`config.mk`:
```
export PLATFORM = asap7
export DESIGN_NAME = pifo_reg_pushout_flat
export DESIGN_NICKNAME = d
export VERILOG_FILES = /design/src/rtl/pifo_reg_pushout_if.sv /design/src/rtl/pifo_reg_pushout.sv /design/src/flat_wrapper.sv
export SDC_FILE = /design/constraint.sdc
export NUM_CORES = 1
export LEC_CHECK = 0
export ABC_CLOCK_PERIOD_IN_PS = 340
export BUFFER_PORTS_ARGS = -buffer_cell BUFx2_ASAP7_75t_R
export CORE_MARGIN = 2
export CORE_UTILIZATION = 37
export CORNER = BC
export DETAILED_ROUTE_END_ITERATION = 8
export PLACE_DENSITY_LB_ADDON = 0.3
export SETUP_SLACK_MARGIN = 30.0
export SLEW_MARGIN = 25
export SYNTH_ARGS = -nofsm -noshare
export SYNTH_HDL_FRONTEND = slang
export SYNTH_SLANG_ARGS = --single-unit
```
`constraint.sdc`:
```
# times in ps, capacitances in fF
create_clock -name clk -period 340 [get_ports clk]
set_clock_uncertainty 20 [all_clocks]
set_input_delay 68 -clock clk [delete_from_list [all_inputs] [get_ports clk]]
set_output_delay 68 -clock clk [all_outputs]
set_load 0.5 [all_outputs]
```
`src/rtl/pifo_reg_pushout_if.sv`:
```
// Bus interface for pifo_reg_pushout.
// master : producer side (drives insert/remove/rank_in/meta_in, observes status)
// slave  : the PIFO itself
//   insert, remove    : enqueue / dequeue-head requests, one per cycle
//   rank_in, meta_in  : entry being inserted
//   rank_out, meta_out, valid_out : registered head entry (0 when empty)
//   count, full, empty            : registered occupancy status
//   drop_valid, drop_rank, drop_meta : one-cycle report of a discarded entry
//   stat_insert_cnt, stat_drop_cnt   : optional saturating statistics
interface pifo_reg_pushout_if #(
  parameter int L2_MAX_SIZE = 3,
  parameter int RANK_WIDTH  = 8,
  parameter int META_WIDTH  = 8,
  parameter int STAT_WIDTH  = 32
);
  logic                   insert;
  logic                   remove;
  logic [RANK_WIDTH-1:0]  rank_in;
  logic [META_WIDTH-1:0]  meta_in;
  logic [RANK_WIDTH-1:0]  rank_out;
  logic [META_WIDTH-1:0]  meta_out;
  logic                   valid_out;
  logic [L2_MAX_SIZE:0]   count;
  logic                   full;
  logic                   empty;
  logic                   drop_valid;
  logic [RANK_WIDTH-1:0]  drop_rank;
  logic [META_WIDTH-1:0]  drop_meta;
  logic [STAT_WIDTH-1:0]  stat_insert_cnt;
  logic [STAT_WIDTH-1:0]  stat_drop_cnt;

  modport master (
    output insert, remove, rank_in, meta_in,
    input  rank_out, meta_out, valid_out, count, full, empty,
           drop_valid, drop_rank, drop_meta, stat_insert_cnt, stat_drop_cnt
  );

  modport slave (
    input  insert, remove, rank_in, meta_in,
    output rank_out, meta_out, valid_out, count, full, empty,
           drop_valid, drop_rank, drop_meta, stat_insert_cnt, stat_drop_cnt
  );
endinterface

```
`src/rtl/pifo_reg_pushout.sv`:
```
// Register-array PIFO with push-out overflow policy.
// Holds up to 2**L2_MAX_SIZE {rank, meta} entries sorted best-first; slot 0 is
// the head. Ties are FIFO (a new entry goes behind equal ranks). Insert and
// remove in the same cycle pop the current head and sort the new entry into
// the remainder, so a full queue never drops in that case. When full with a
// lone insert, OVF_MODE "TAIL" drops the arrival, "PUSHOUT" evicts the tail if
// the arrival is strictly better. Every discard is reported on drop_*.
// Ports: clk, rst (sync, active high), bus (pifo_reg_pushout_if.slave).
// Optional feature macro: PIFO_REG_STATS_EN enables saturating insert/drop
// counters; without it the stat ports are tied to 0.

// One storage slot. Next value is picked from the post-pop view of the array:
// stay (entry is not worse than the arrival), take the arrival (first slot
// where the arrival is better), or take the neighbour above (shifted down).
module pifo_reg_pushout_cell #(
  parameter int EW = 16
) (
  input  logic          clk,
  input  logic          rst,
  input  logic          upd,      // array changes this cycle
  input  logic          ins,      // an arrival is being sorted in
  input  logic          vld_nxt,  // slot holds an entry after this cycle
  input  logic          le_self,  // own post-pop entry stays ahead of arrival
  input  logic          le_prev,  // slot above stays ahead (1 for slot 0)
  input  logic [EW-1:0] sh_self,
  input  logic [EW-1:0] sh_prev,
  input  logic [EW-1:0] ent_new,
  output logic [EW-1:0] q
);
  logic [EW-1:0] d;

  always_comb begin
    d = sh_self;
    if (ins && !le_self) d = le_prev ? ent_new : sh_prev;
    // empty slots are kept at zero so the head reads 0 when the queue is empty
    if (!vld_nxt) d = '0;
  end

  always_ff @(posedge clk) begin
    if (rst)      q <= '0;
    else if (upd) q <= d;
  end
endmodule

module pifo_reg_pushout #(
  parameter int    L2_MAX_SIZE = 3,
  parameter int    RANK_WIDTH  = 8,
  parameter int    META_WIDTH  = 8,
  parameter string ORDER       = "MIN",
  parameter string OVF_MODE    = "TAIL",
  parameter int    STAT_WIDTH  = 32
) (
  input logic               clk,
  input logic               rst,
  pifo_reg_pushout_if.slave bus
);
  localparam int DEPTH   = 2**L2_MAX_SIZE;
  localparam int CW      = L2_MAX_SIZE + 1;
  localparam int EW      = RANK_WIDTH + META_WIDTH;
  localparam bit IS_MIN  = (ORDER == "MIN");
  localparam bit PUSHOUT = (OVF_MODE == "PUSHOUT");

  typedef struct packed {
    logic [RANK_WIDTH-1:0] rank;
    logic [META_WIDTH-1:0] meta;
  } ent_t;

  function automatic logic better(input logic [RANK_WIDTH-1:0] a,
                                  input logic [RANK_WIDTH-1:0] b);
    return IS_MIN ? (a < b) : (a > b);
  endfunction

  ent_t [DEPTH-1:0] slot;     // registered contents
  ent_t [DEPTH-1:0] sh;       // contents after the optional pop
  ent_t [DEPTH-1:0] sh_up;    // sh shifted by one (slot i sees sh[i-1])
  logic [DEPTH-1:0] sh_vld;
  logic [DEPTH-1:0] le;       // post-pop entry is not worse than arrival
  logic [DEPTH-1:0] le_up;
  logic [DEPTH-1:0] vld_nxt;
  ent_t             ent_new;

  logic [CW-1:0] count_q, count_sh, count_nxt;
  logic          full_q, empty_q, valid_q;
  logic          pop, ovf, evict, tail_drop, ins_acc, upd;
  logic          drop_q;
  ent_t          drop_ent_q;

  assign ent_new = '{rank: bus.rank_in, meta: bus.meta_in};

  // remove on an empty queue is a no-op; full+insert without a pop overflows
  assign pop       = bus.remove && !empty_q;
  assign ovf       = bus.insert && full_q && !pop;
  assign evict     = ovf && PUSHOUT && better(bus.rank_in, slot[DEPTH-1].rank);
  assign tail_drop = ovf && !evict;
  assign ins_acc   = bus.insert && !tail_drop;
  assign upd       = pop || ins_acc;

  // an eviction swaps tail for arrival, so occupancy stays at DEPTH
  assign count_sh  = count_q - CW'(pop);
  assign count_nxt = count_sh + CW'(ins_acc && !evict);

  for (genvar i = 0; i < DEPTH; i++) begin : g_view
    if (i == DEPTH-1) begin : g_last
      assign sh[i] = pop ? ent_t'('0) : slot[i];
    end else begin : g_mid
      assign sh[i] = pop ? slot[i+1] : slot[i];
    end
    if (i == 0) begin : g_top
      assign sh_up[i] = '0;
      assign le_up[i] = 1'b1;
    end else begin : g_below
      assign sh_up[i] = sh[i-1];
      assign le_up[i] = le[i-1];
    end
    assign sh_vld[i]  = count_sh > CW'(i);
    assign vld_nxt[i] = count_nxt > CW'(i);
    // FIFO among ties: equal ranks stay ahead of the arrival
    assign le[i]      = sh_vld[i] && !better(bus.rank_in, sh[i].rank);

    pifo_reg_pushout_cell #(.EW(EW)) u_cell (
      .clk     (clk),
      .rst     (rst),
      .upd     (upd),
      .ins     (ins_acc),
      .vld_nxt (vld_nxt[i]),
      .le_self (le[i]),
      .le_prev (le_up[i]),
      .sh_self (sh[i]),
      .sh_prev (sh_up[i]),
      .ent_new (ent_new),
      .q       (slot[i])
    );
  end

  always_ff @(posedge clk) begin
    if (rst) begin
      count_q    <= '0;
      full_q     <= 1'b0;
      empty_q    <= 1'b1;
      valid_q    <= 1'b0;
      drop_q     <= 1'b0;
      drop_ent_q <= '0;
    end else begin
      count_q <= count_nxt;
      full_q  <= (count_nxt == CW'(DEPTH));
      empty_q <= (count_nxt == '0);
      valid_q <= (count_nxt != '0);
      drop_q  <= evict || tail_drop;
      // drop_rank/meta hold their last value between pulses
      if (evict)          drop_ent_q <= slot[DEPTH-1];
      else if (tail_drop) drop_ent_q <= ent_new;
    end
  end

  assign bus.rank_out   = slot[0].rank;
  assign bus.meta_out   = slot[0].meta;
  assign bus.valid_out  = valid_q;
  assign bus.count      = count_q;
  assign bus.full       = full_q;
  assign bus.empty      = empty_q;
  assign bus.drop_valid = drop_q;
  assign bus.drop_rank  = drop_ent_q.rank;
  assign bus.drop_meta  = drop_ent_q.meta;

`ifdef PIFO_REG_STATS_EN
  logic [STAT_WIDTH-1:0] stat_ins_q, stat_drop_q;

  always_ff @(posedge clk) begin
    if (rst) begin
      stat_ins_q  <= '0;
      stat_drop_q <= '0;
    end else begin
      if (ins_acc && !(&stat_ins_q))
        stat_ins_q <= stat_ins_q + STAT_WIDTH'(1);
      if ((evict || tail_drop) && !(&stat_drop_q))
        stat_drop_q <= stat_drop_q + STAT_WIDTH'(1);
    end
  end

  assign bus.stat_insert_cnt = stat_ins_q;
  assign bus.stat_drop_cnt   = stat_drop_q;
`else
  assign bus.stat_insert_cnt = '0;
  assign bus.stat_drop_cnt   = '0;
`endif
endmodule

```
`src/flat_wrapper.sv`:
```
// flat-port wrapper written by rule: the top's interface ports become plain ports
module pifo_reg_pushout_flat 
#(
  parameter int    L2_MAX_SIZE = 3,
  parameter int    RANK_WIDTH  = 8,
  parameter int    META_WIDTH  = 8,
  parameter string ORDER       = "   ",
  parameter string OVF_MODE    = "    ",
  parameter int    STAT_WIDTH  = 32
)
  (clk, rst, bus_insert, bus_remove, bus_rank_in, bus_meta_in, bus_rank_out, bus_meta_out, bus_valid_out, bus_count, bus_full, bus_empty, bus_drop_valid, bus_drop_rank, bus_drop_meta, bus_stat_insert_cnt, bus_stat_drop_cnt);
  pifo_reg_pushout_if #(.L2_MAX_SIZE(L2_MAX_SIZE), .RANK_WIDTH(RANK_WIDTH), .META_WIDTH(META_WIDTH), .STAT_WIDTH(STAT_WIDTH)) bus_i ();
  input logic clk;
  input logic rst;
  input wire logic [$bits(bus_i.insert)-1:0] bus_insert;
  input wire logic [$bits(bus_i.remove)-1:0] bus_remove;
  input wire logic [$bits(bus_i.rank_in)-1:0] bus_rank_in;
  input wire logic [$bits(bus_i.meta_in)-1:0] bus_meta_in;
  output wire logic [$bits(bus_i.rank_out)-1:0] bus_rank_out;
  output wire logic [$bits(bus_i.meta_out)-1:0] bus_meta_out;
  output wire logic [$bits(bus_i.valid_out)-1:0] bus_valid_out;
  output wire logic [$bits(bus_i.count)-1:0] bus_count;
  output wire logic [$bits(bus_i.full)-1:0] bus_full;
  output wire logic [$bits(bus_i.empty)-1:0] bus_empty;
  output wire logic [$bits(bus_i.drop_valid)-1:0] bus_drop_valid;
  output wire logic [$bits(bus_i.drop_rank)-1:0] bus_drop_rank;
  output wire logic [$bits(bus_i.drop_meta)-1:0] bus_drop_meta;
  output wire logic [$bits(bus_i.stat_insert_cnt)-1:0] bus_stat_insert_cnt;
  output wire logic [$bits(bus_i.stat_drop_cnt)-1:0] bus_stat_drop_cnt;
  assign bus_i.insert = bus_insert;
  assign bus_i.remove = bus_remove;
  assign bus_i.rank_in = bus_rank_in;
  assign bus_i.meta_in = bus_meta_in;
  assign bus_rank_out = bus_i.rank_out;
  assign bus_meta_out = bus_i.meta_out;
  assign bus_valid_out = bus_i.valid_out;
  assign bus_count = bus_i.count;
  assign bus_full = bus_i.full;
  assign bus_empty = bus_i.empty;
  assign bus_drop_valid = bus_i.drop_valid;
  assign bus_drop_rank = bus_i.drop_rank;
  assign bus_drop_meta = bus_i.drop_meta;
  assign bus_stat_insert_cnt = bus_i.stat_insert_cnt;
  assign bus_stat_drop_cnt = bus_i.stat_drop_cnt;
  pifo_reg_pushout #(.L2_MAX_SIZE(L2_MAX_SIZE), .RANK_WIDTH(RANK_WIDTH), .META_WIDTH(META_WIDTH), .ORDER(ORDER), .OVF_MODE(OVF_MODE), .STAT_WIDTH(STAT_WIDTH)) u_core (.clk(clk), .rst(rst), .bus(bus_i));
endmodule
```
`asap7_excerpts/config.mk`:
```
# Excerpt of asap7/config.mk
# The design's config.mk overrides what is set with ?=.
export DONT_USE_CELLS          = *x1p*_ASAP7* *xp*_ASAP7*
export DONT_USE_CELLS          += SDF* ICG*
export PLACE_DENSITY ?= 0.60
export MIN_ROUTING_LAYER       ?= M2
export MIN_CLK_ROUTING_LAYER   ?= M4
export MAX_ROUTING_LAYER       ?= M7
```
`asap7_excerpts/tech.lef`:
```
# Excerpt of asap7/lef/asap7_tech_1x_201209.lef
LAYER M1
  TYPE ROUTING ;
  DIRECTION VERTICAL ;
  PITCH 0.036 ;
  WIDTH 0.018 ;
END M1
LAYER M2
  TYPE ROUTING ;
  DIRECTION HORIZONTAL ;
  WIDTH 0.018 ;
  PITCH 0.045 0.036 ;
END M2
LAYER M3
  TYPE ROUTING ;
  DIRECTION VERTICAL ;
  PITCH 0.036 ;
  WIDTH 0.018 ;
END M3
LAYER M4
  TYPE ROUTING ;
  DIRECTION HORIZONTAL ;
  PITCH 0.048 ;
  WIDTH 0.024 ;
END M4
LAYER M5
  TYPE ROUTING ;
  DIRECTION VERTICAL ;
  PITCH 0.048 ;
  WIDTH 0.024 ;
END M5
LAYER M6
  TYPE ROUTING ;
  DIRECTION HORIZONTAL ;
  PITCH 0.064 ;
  WIDTH 0.032 ;
END M6
LAYER M7
  TYPE ROUTING ;
  DIRECTION VERTICAL ;
  PITCH 0.064 ;
  WIDTH 0.032 ;
  TYPE ROUTING ;
  DIRECTION VERTICAL ;
END M7
# Excerpt of asap7/lef/asap7sc7p5t_28_R_1x_220121a.lef
SITE asap7sc7p5t
  CLASS CORE ;
  SIZE 0.054 BY 0.270 ;
END asap7sc7p5t
```
`asap7_excerpts/setRC.tcl`:
```
# Excerpt of asap7/setRC.tcl
# Resistance in kohm and capacitance in fF, per um of wire. Final timing uses extracted values instead.
set_layer_rc -layer M2 -resistance 4.62311E-02 -capacitance 1.84542E-01
set_layer_rc -layer M3 -resistance 3.63251E-02 -capacitance 1.53955E-01
set_layer_rc -layer M4 -resistance 2.03083E-02 -capacitance 1.89434E-01
set_layer_rc -layer M5 -resistance 1.93005E-02 -capacitance 1.71593E-01
set_layer_rc -layer M6 -resistance 1.18619E-02 -capacitance 1.76146E-01
set_layer_rc -layer M7 -resistance 1.25311E-02 -capacitance 1.47030E-01
set_wire_rc -signal -resistance 3.23151E-02 -capacitance 1.73323E-01
set_wire_rc -clock -resistance 5.13971E-02 -capacitance 1.44549E-01
```
`asap7_excerpts/cells.lib`:
```
/* Excerpt of the cell library that the flow read, with its values unchanged. It holds, for a
   selection of cell families, the type with the most total area after synthesis. It also covers
   part of the worst setup path after synthesis. Some of that path's arcs have their delay table,
   with only the index points near the path's slews and loads. Of an arc's conditions, only those
   that set its delay on the path are kept. Units and nominal conditions, the same in each file, are
   given once. Other cells, attributes and tables are omitted. */
/* asap7/lib/NLDM/asap7sc7p5t_AO_RVT_FF_nldm_211120.lib.gz */
library (asap7sc7p5t_AO_RVT_FF_nldm_211120) {
  delay_model : table_lookup;
  capacitive_load_unit (1,ff);
  leakage_power_unit : "1pW";
  time_unit : "1ps";
  voltage_unit : "1V";
  input_threshold_pct_fall : 50;
  input_threshold_pct_rise : 50;
  nom_temperature : 0;
  nom_voltage : 0.77;
  output_threshold_pct_fall : 50;
  output_threshold_pct_rise : 50;
  slew_lower_threshold_pct_fall : 10;
  slew_lower_threshold_pct_rise : 10;
  slew_upper_threshold_pct_fall : 90;
  slew_upper_threshold_pct_rise : 90;
  operating_conditions (PVT_0P77V_0C) {
    process : 1;
    temperature : 0;
    voltage : 0.77;
  }
  lu_table_template (delay_template_7x7_x1) {
    variable_1 : input_net_transition;
    variable_2 : total_output_net_capacitance;
  }
  cell (AO21x1_ASAP7_75t_R) {
    area : 0.08748;
    leakage_power () {
      value : 82.0151;
    }
    pin (Y) {
      direction : output;
      function : "(A1 * A2) + (B)";
    }
    pin (A1) {
      direction : input;
      capacitance : 0.620008;
      rise_capacitance : 0.620008;
      fall_capacitance : 0.611597;
    }
    pin (A2) {
      direction : input;
      capacitance : 0.634173;
      rise_capacitance : 0.634173;
      fall_capacitance : 0.634001;
    }
    pin (B) {
      direction : input;
      capacitance : 0.634463;
      rise_capacitance : 0.626818;
      fall_capacitance : 0.634463;
    }
  }
  cell (AO32x1_ASAP7_75t_R) {
    area : 0.11664;
    pin (Y) {
      direction : output;
      function : "(A1 * A2 * A3) + (B1 * B2)";
      timing () {
        related_pin : "B1";
        timing_sense : positive_unate;
        timing_type : combinational;
        when : "(A1 * A2 * !A3 * B2)";
        cell_rise (delay_template_7x7_x1) {
          index_1 ("10, 20, 40");
          index_2 ("0.72, 1.44");
          values ( \
            "18.3232, 21.0975", \
            "20.9916, 23.7609", \
            "25.0875, 27.9222" \
          );
        }
      }
    }
    pin (A1) {
      direction : input;
      capacitance : 0.555933;
      rise_capacitance : 0.551033;
      fall_capacitance : 0.555933;
    }
    pin (A2) {
      direction : input;
      capacitance : 0.469737;
      rise_capacitance : 0.469737;
      fall_capacitance : 0.466388;
    }
    pin (A3) {
      direction : input;
      capacitance : 0.517448;
      rise_capacitance : 0.517448;
      fall_capacitance : 0.513832;
    }
    pin (B1) {
      direction : input;
      capacitance : 0.485909;
      rise_capacitance : 0.485159;
      fall_capacitance : 0.485909;
    }
    pin (B2) {
      direction : input;
      capacitance : 0.443089;
      rise_capacitance : 0.443089;
      fall_capacitance : 0.437955;
    }
  }
}
/* asap7/lib/NLDM/asap7sc7p5t_INVBUF_RVT_FF_nldm_220122.lib.gz */
library (asap7sc7p5t_INVBUF_RVT_FF_nldm_211120) {
  lu_table_template (delay_template_7x7_x1) {
    variable_1 : input_net_transition;
    variable_2 : total_output_net_capacitance;
  }
  cell (BUFx2_ASAP7_75t_R) {
    area : 0.0729;
    leakage_power () {
      value : 86.9786;
    }
    pin (Y) {
      direction : output;
      function : "A";
    }
    pin (A) {
      direction : input;
      capacitance : 0.577042;
      rise_capacitance : 0.577042;
      fall_capacitance : 0.576706;
    }
  }
  cell (BUFx6f_ASAP7_75t_R) {
    area : 0.1458;
    pin (Y) {
      direction : output;
      function : "A";
      timing () {
        related_pin : "A";
        timing_sense : positive_unate;
        timing_type : combinational;
        cell_fall (delay_template_7x7_x1) {
          index_1 ("5, 10");
          index_2 ("2.88, 5.76, 11.52, 23.04");
          values ( \
            "11.6621, 13.293, 16.0337, 20.8956", \
            "13.3651, 14.9841, 17.745, 22.5971" \
          );
        }
      }
    }
    pin (A) {
      direction : input;
      capacitance : 1.33316;
      rise_capacitance : 1.33316;
      fall_capacitance : 1.32962;
    }
  }
}
/* asap7/lib/NLDM/asap7sc7p5t_OA_RVT_FF_nldm_211120.lib.gz */
library (asap7sc7p5t_OA_RVT_FF_nldm_211120) {
  lu_table_template (delay_template_7x7_x1) {
    variable_1 : input_net_transition;
    variable_2 : total_output_net_capacitance;
  }
  cell (OA21x2_ASAP7_75t_R) {
    area : 0.10206;
    pin (Y) {
      direction : output;
      function : "(A1 * B) + (A2 * B)";
      timing () {
        related_pin : "B";
        timing_sense : positive_unate;
        timing_type : combinational;
        when : "(A1 * !A2)";
        cell_rise (delay_template_7x7_x1) {
          index_1 ("10, 20");
          index_2 ("1.44, 2.88, 5.76");
          values ( \
            "17.1387, 19.688, 24.067", \
            "18.9316, 21.4773, 25.8598" \
          );
        }
      }
    }
    pin (A1) {
      direction : input;
      capacitance : 0.618357;
      rise_capacitance : 0.61012;
      fall_capacitance : 0.618357;
    }
    pin (A2) {
      direction : input;
      capacitance : 0.64849;
      rise_capacitance : 0.64849;
      fall_capacitance : 0.648421;
    }
    pin (B) {
      direction : input;
      capacitance : 0.636321;
      rise_capacitance : 0.636321;
      fall_capacitance : 0.629252;
    }
  }
}
/* asap7/lib/NLDM/asap7sc7p5t_SIMPLE_RVT_FF_nldm_211120.lib.gz */
library (asap7sc7p5t_SIMPLE_RVT_FF_nldm_250407) {
  lu_table_template (delay_template_7x7) {
    variable_1 : input_net_transition;
    variable_2 : total_output_net_capacitance;
  }
  cell (NAND2x2_ASAP7_75t_R) {
    area : 0.1458;
    pin (Y) {
      direction : output;
      function : "(!A) + (!B)";
      timing () {
        related_pin : "B";
        timing_sense : negative_unate;
        timing_type : combinational;
        cell_rise (delay_template_7x7) {
          index_1 ("5, 10, 20");
          index_2 ("2.88, 5.76, 11.52");
          values ( \
            "8.44249, 12.4331, 20.1678", \
            "10.0419, 14.0515, 21.8378", \
            "12.9648, 17.418, 25.23" \
          );
        }
      }
    }
    pin (A) {
      direction : input;
      capacitance : 2.09909;
      rise_capacitance : 2.09909;
      fall_capacitance : 2.03619;
    }
    pin (B) {
      direction : input;
      capacitance : 2.22176;
      rise_capacitance : 2.21795;
      fall_capacitance : 2.22176;
    }
  }
  cell (OR3x1_ASAP7_75t_R) {
    area : 0.08748;
    pin (Y) {
      direction : output;
      function : "(A) + (B) + (C)";
      timing () {
        related_pin : "C";
        timing_sense : positive_unate;
        timing_type : combinational;
        cell_fall (delay_template_7x7) {
          index_1 ("5, 10, 20");
          index_2 ("0.72, 1.44, 2.88");
          values ( \
            "19.7481, 22.3152, 26.5745", \
            "20.6325, 23.1986, 27.4568", \
            "22.3352, 24.8895, 29.1497" \
          );
        }
      }
    }
    pin (A) {
      direction : input;
      capacitance : 0.653695;
      rise_capacitance : 0.653695;
      fall_capacitance : 0.652467;
    }
    pin (B) {
      direction : input;
      capacitance : 0.613187;
      rise_capacitance : 0.60146;
      fall_capacitance : 0.613187;
    }
    pin (C) {
      direction : input;
      capacitance : 0.646268;
      rise_capacitance : 0.633163;
      fall_capacitance : 0.646268;
    }
  }
}
/* asap7/lib/NLDM/asap7sc7p5t_SEQ_RVT_FF_nldm_220123.lib */
library (asap7sc7p5t_SEQ_RVT_FF_nldm_220123) {
  cell (DFFHQNx1_ASAP7_75t_R) {
    area : 0.2916;
    leakage_power () {
      value : 150.698;
    }
    pin (QN) {
      direction : output;
      function : "IQN";
    }
    pin (CLK) {
      direction : input;
      capacitance : 0.52201;
      rise_capacitance : 0.517449;
      fall_capacitance : 0.52201;
    }
    pin (D) {
      direction : input;
      capacitance : 0.62135;
      rise_capacitance : 0.62135;
      fall_capacitance : 0.619256;
    }
    ff (IQN,IQNN) {
      clocked_on : "CLK";
      next_state : "!D";
    }
  }
}
```
# Use of the excerpt's cells after synthesis

Instances and area:

| library cell                  | count | area of all instances (um^2) |
|---|---|---|
| DFFHQNx1                      | 152   | 44.323 |
| AO21x1                        | 180   | 15.746 |
| BUFx2                         | 185   | 13.486 |
| OA21x2                        | 96    | 9.798 |
| AO32x1                        | 35    | 4.082 |
| OR3x1                         | 28    | 2.449 |
| BUFx6f                        | 9     | 1.312 |
| NAND2x2                       | 5     | 0.729 |
| types not in the excerpt (36) | 902   | 91.344 |
| total                         | 1592  | 183.271 |

# Cell delays on the worst setup path before layout

Ideal clock, no wire load.

Path type: input to register
Input arrival: 68.0 ps

Arc by arc:

| library cell | pins    | transitions  | input slew (ps) | fanout | output load (fF) | cell delay (ps) |
|---|---|---|---|---|---|---|
| BUFx6f       | A -> Y  | fall -> fall | 0.0             | 10     | 7.93             | 12.6 |
| NAND2x2      | B -> Y  | fall -> rise | 10.1            | 9      | 8.13             | 17.3 |
| BUFx6f       | A -> Y  | rise -> rise | 32.6            | 10     | 8.23             | 20.5 |
| AND3x1       | C -> Y  | rise -> rise | 12.3            | 6      | 4.06             | 28.4 |
| AO32x1       | B1 -> Y | rise -> rise | 28.3            | 1      | 1.01             | 23.8 |
| XNOR2x2      | B -> Y  | rise -> fall | 12.1            | 8      | 6.37             | 33.8 |
| AO21x1       | A1 -> Y | fall -> fall | 20.8            | 2      | 1.62             | 21.5 |
| OR3x1        | C -> Y  | fall -> fall | 11.6            | 1      | 1.24             | 22.8 |
| AOI21x1      | B -> Y  | fall -> rise | 11.2            | 7      | 4.51             | 19.3 |
| BUFx3        | A -> Y  | rise -> rise | 31.4            | 10     | 6.36             | 23.0 |
| OA21x2       | B -> Y  | rise -> rise | 16.3            | 1      | 0.53             | 16.7 |
| AO221x1      | C -> Y  | rise -> rise | 6.2             | 1      | 0.62             | 13.6 |

Arrival: 321.2 ps
Data required time: 304.6 ps
Slack: -16.6 ps

==> flow_summary.toml <==
[power_and_ir_drop]
comb_power_share_pct = 47.4
p_int_w = 0.002048
power.density_nw_per_um2 = 15130
seqPwrFrac_pct = 25.5
clock_power_share_pct = 27.1
p_sw_share_pct = 36.06
finalPower_w = 0.003203
ir_drop_mv = 4.888
p_switching_w = 0.001155
p_leak_nw = 149.1

[critical_path]
cp_max_fo = 15
critical_path.startpoint_type = "register"
crit_arrival_ps = 380
crit_slowest_cell = "DFFHQNx2"
ff2ff_path_depth = 13
rrSetupSlack_ps = -5
critPathTopFamily = "compound AO/OA/AOI/OAI gates"
crit_chain = "BUFx3 -> BUFx6f -> BUFx12f -> AND3x4 -> AO21x1 -> XNOR2x2 -> AND5x1 -> AO21x1 -> BUFx6f -> NAND2x2 -> AOI211x1 -> BUFx3 -> AO222x2"
critPathKind = "reg2reg"
required_ps = 375
max_stage_delay_ps = 50
worst-path-buf-inv = 5
timing.rr.start = "u_core.bus.empty"
r2r-end = "u_core.g_view[5].u_cell.q[5]"
end_kind = "register"

[clocking]
postCtsHoldBufs = 0
cts_made_buffers = 17
cts_tree = "done"
clk_latency_ps = 63
cts_buffer_depth = 2
root_buffer = "BUFx8"
clock_sinks = 152
clk_pin_slew_worst_paths_ps = 15
htreeDepth = 4

[floorplanning]
ios = 124
die_w_um = 26.26
die_y_um = 26.26
core-area_um2 = 485.4
initial_utilization_pct = 37.76
dieArea_um2 = 689.3
core.rowCount = 81

[synth]
postSynthAreaPerCell_um2 = 0.1151
syn-cell-area_um2 = 183.3
yosys_warnings = 1
synth_area_leaders = "DFFHQNx1, AO21x1, BUFx2"
yosysSeqAreaShare_pct = 24.18
synth_top_cell_area_share_pct = 24.18
synth_cells = 1592
ys_ff_latch = 152
yosysTopAreaCell = "DFFHQNx1"
ys_types = 44

[routing]
drt_iter0_markers = 377
drt-pass1-iter-count = 4
drc = 0
wl_per_cell_um = 2.588
drt-total-wl_um = 4979
postRouteAntennaNets = 0
vias = 15390
vias_per_cell = 7.996

[global_routing]
grt.total_usage_pct = 8.375
grt_max_degree = 36
grt_overflow = 0
grt_pass1_vias = 13660
grt_pass1_wl_um = 7492

[sta]
period_share_pct = 101.5
maxSlewViolCount = 0
max_slew_margin_pct = 72.11
setup_viol = 47
setup_slack_ps = -5.104
hold_slack_ps = 17.93
tightest_slew_ps = 89.24
fmax_ghz = 2.898
rsz0062_at_grt = "true"
min_period_ps = 345.1
hold_viol_final = 0

[place]
port_buffers = 59
finalWeightedCongestion = 0.5759
dp_cells = 1856
dp_hpwl_um = 3763

[cells_and_area]
fill_cells = 2408
antenna_cells = 0
areaGrowthSynthToFinish_pct = 15.52
instances_no_fill = 1924
final_core_util_pct = 43.62
final_nets = 1770
drive_gt1_share_pct = 39.50

[hold_path]
worstHoldStart = "bus_meta_in[5]"
hp-class = "in2reg"
holdPathEnd = "u_core.bus.drop_meta[5]"
min_path_cells = 2

[run_status]
status = "complete, but fails checks"
violations = "negative setup slack"

[job]
cap_violations = 0
logic make-up (layout without fill, tap and decap cells):
kind of cell / Yosys count / in the layout / share of synthesized area (%)
other cells: 1 / 64 / 0.02387
xor+xnor: 55 / 55 / 4.829
flops: 152 / 152 / 24.18
buf+inv: 416 / 518 / 13.95
fa+ha+maj: 7 / 7 / 0.5012
compound gates: 571 / 573 / 36.91
simple gates: 390 / 393 / 19.59
layout make-up:
class	instances	area, um2	share of cell area, %
clock buffers	19	5.657	2.672
clock inverters	12	1.968	0.9297
inverters	199	8.719	4.118
multi-input cells	1028	115.0	54.31
flip-flops and latches	152	44.34	20.94
well taps	162	4.724	2.231
tie cells	64	2.799	1.322
repair buffers	288	28.53	13.48
sequential cells by signal (all words and copies together) (netlist names):
| name | flops |
|---|---|
| u_core.bus.count | 4 |
| u_core.bus.drop_meta | 8 |
| u_core.bus.drop_rank | 8 |
| u_core.bus.drop_valid | 1 |
| u_core.bus.empty | 1 |
| u_core.bus.full | 1 |
| u_core.bus.valid_out | 1 |
| u_core.g_view.u_cell.q | 128 |
metrics by stage:
step	setup slack (ps)	setup TNS, ps	instance area, um2
final	-5.104	-120.7	211.7
after global routing	-9.570	-691.6	211.7
after CTS	2.458	0	210.9
after detailed placement	-36.65	-3928	198.9
after global placement	-35.85	-3746	198.9
after floorplan	-10.58	-556.7	187.3
synthesized netlist by cell type (all sizes together):
| cell type | instances |
|---|---|
| AND2 | 40 |
| AND3 | 150 |
| AND4 | 18 |
| AND5 | 11 |
| AO21 | 192 |
| AO211 | 5 |
| AO22 | 5 |
| AO221 | 25 |
| AO222 | 68 |
| AO32 | 35 |
| AOI21 | 48 |
| AOI211 | 17 |
| AOI22 | 1 |
| AOI221 | 7 |
| BUF | 217 |
| DFFHQN | 152 |
| INV | 199 |
| MAJ | 7 |
| NAND2 | 85 |
| NOR2 | 38 |
| NOR3 | 1 |
| OA21 | 96 |
| OA211 | 30 |
| OA22 | 8 |
| OA222 | 2 |
| OAI21 | 14 |
| OAI22 | 18 |
| OR2 | 14 |
| OR3 | 28 |
| OR4 | 3 |
| OR5 | 2 |
| TIELO | 1 |
| XNOR2 | 52 |
| XOR2 | 3 |
routing by layer:
layer  track usage, %  wire [um]  vias up
M1                  -          -     5894
M2              18.65       1871     8547
M3              17.94       2533      840
M4              2.198        452      104
M5              1.557        121        0
M6                  0          0        0
M7                  0          0        -
worst max path at each step:
stage,start,to,slack (ps),cells past startpoint
after floorplan,bus_remove,u_core.g_view[4].u_cell.q[14],-11,12
after global placement,bus_remove,u_core.g_view[1].u_cell.q[10],-36,12
after detailed placement,bus_remove,u_core.g_view[7].u_cell.q[9],-37,13
after CTS,u_core.bus.empty,u_core.g_view[5].u_cell.q[10],2,13
after global routing,u_core.bus.empty,u_core.g_view[0].u_cell.q[0],-10,13
final,u_core.bus.empty,u_core.g_view[5].u_cell.q[5],-5,13
placed cells by master (no fill, tap or decap), types with 6 or more instances in the layout:
cell      Yosys  routed
OR2x2        14      14
AND2x2       40      40
BUFx2       185      61
AND3x4        0       6
INVx1       199     198
NAND2x2       5       8
AOI21x1      48      48
NOR2x1       38      37
OA211x2      30      32
NAND2x1      80      78
OAI22x1      18      18
DFFHQNx1    152     151
AO32x1       35      35
XNOR2x2      50      50
OA21x2       96      96
AO21x2       12      27
BUFx16f       0      16
AOI221x1      7       7
AND4x1       17      17
AND3x1      148     144
OA22x2        8       8
AO21x1      180     165
AO221x1      25      25
MAJx2         7       7
AOI211x1     17      17
OR3x1        28      28
BUFx3        21     162
OAI21x1      14      14
AND5x1        7       7
TIELOx1       1      64
BUFx6f        9      60
AO222x2      68      68
power by group through the flow:
stage / Clock (W) / Sequential [W] / Combinational [W]
after floorplan: 0 / 0.000827 / 0.00117
after global placement: 0 / 0.000839 / 0.00142
after detailed placement: 0 / 0.000839 / 0.00143
after CTS: 0.000871 / 0.000818 / 0.00150
after global routing: 0.000894 / 0.000821 / 0.00157
final: 0.000869 / 0.000817 / 0.00152
timing repair:
action | in CTS | in global routing
pin swaps | 22 | 38
setup endpoints to repair | 128 | 128
setup buffers | 17 | 3
resized for setup | 33 | 6
cloned | 14 | 3
(Power assumes the default switching activity.)
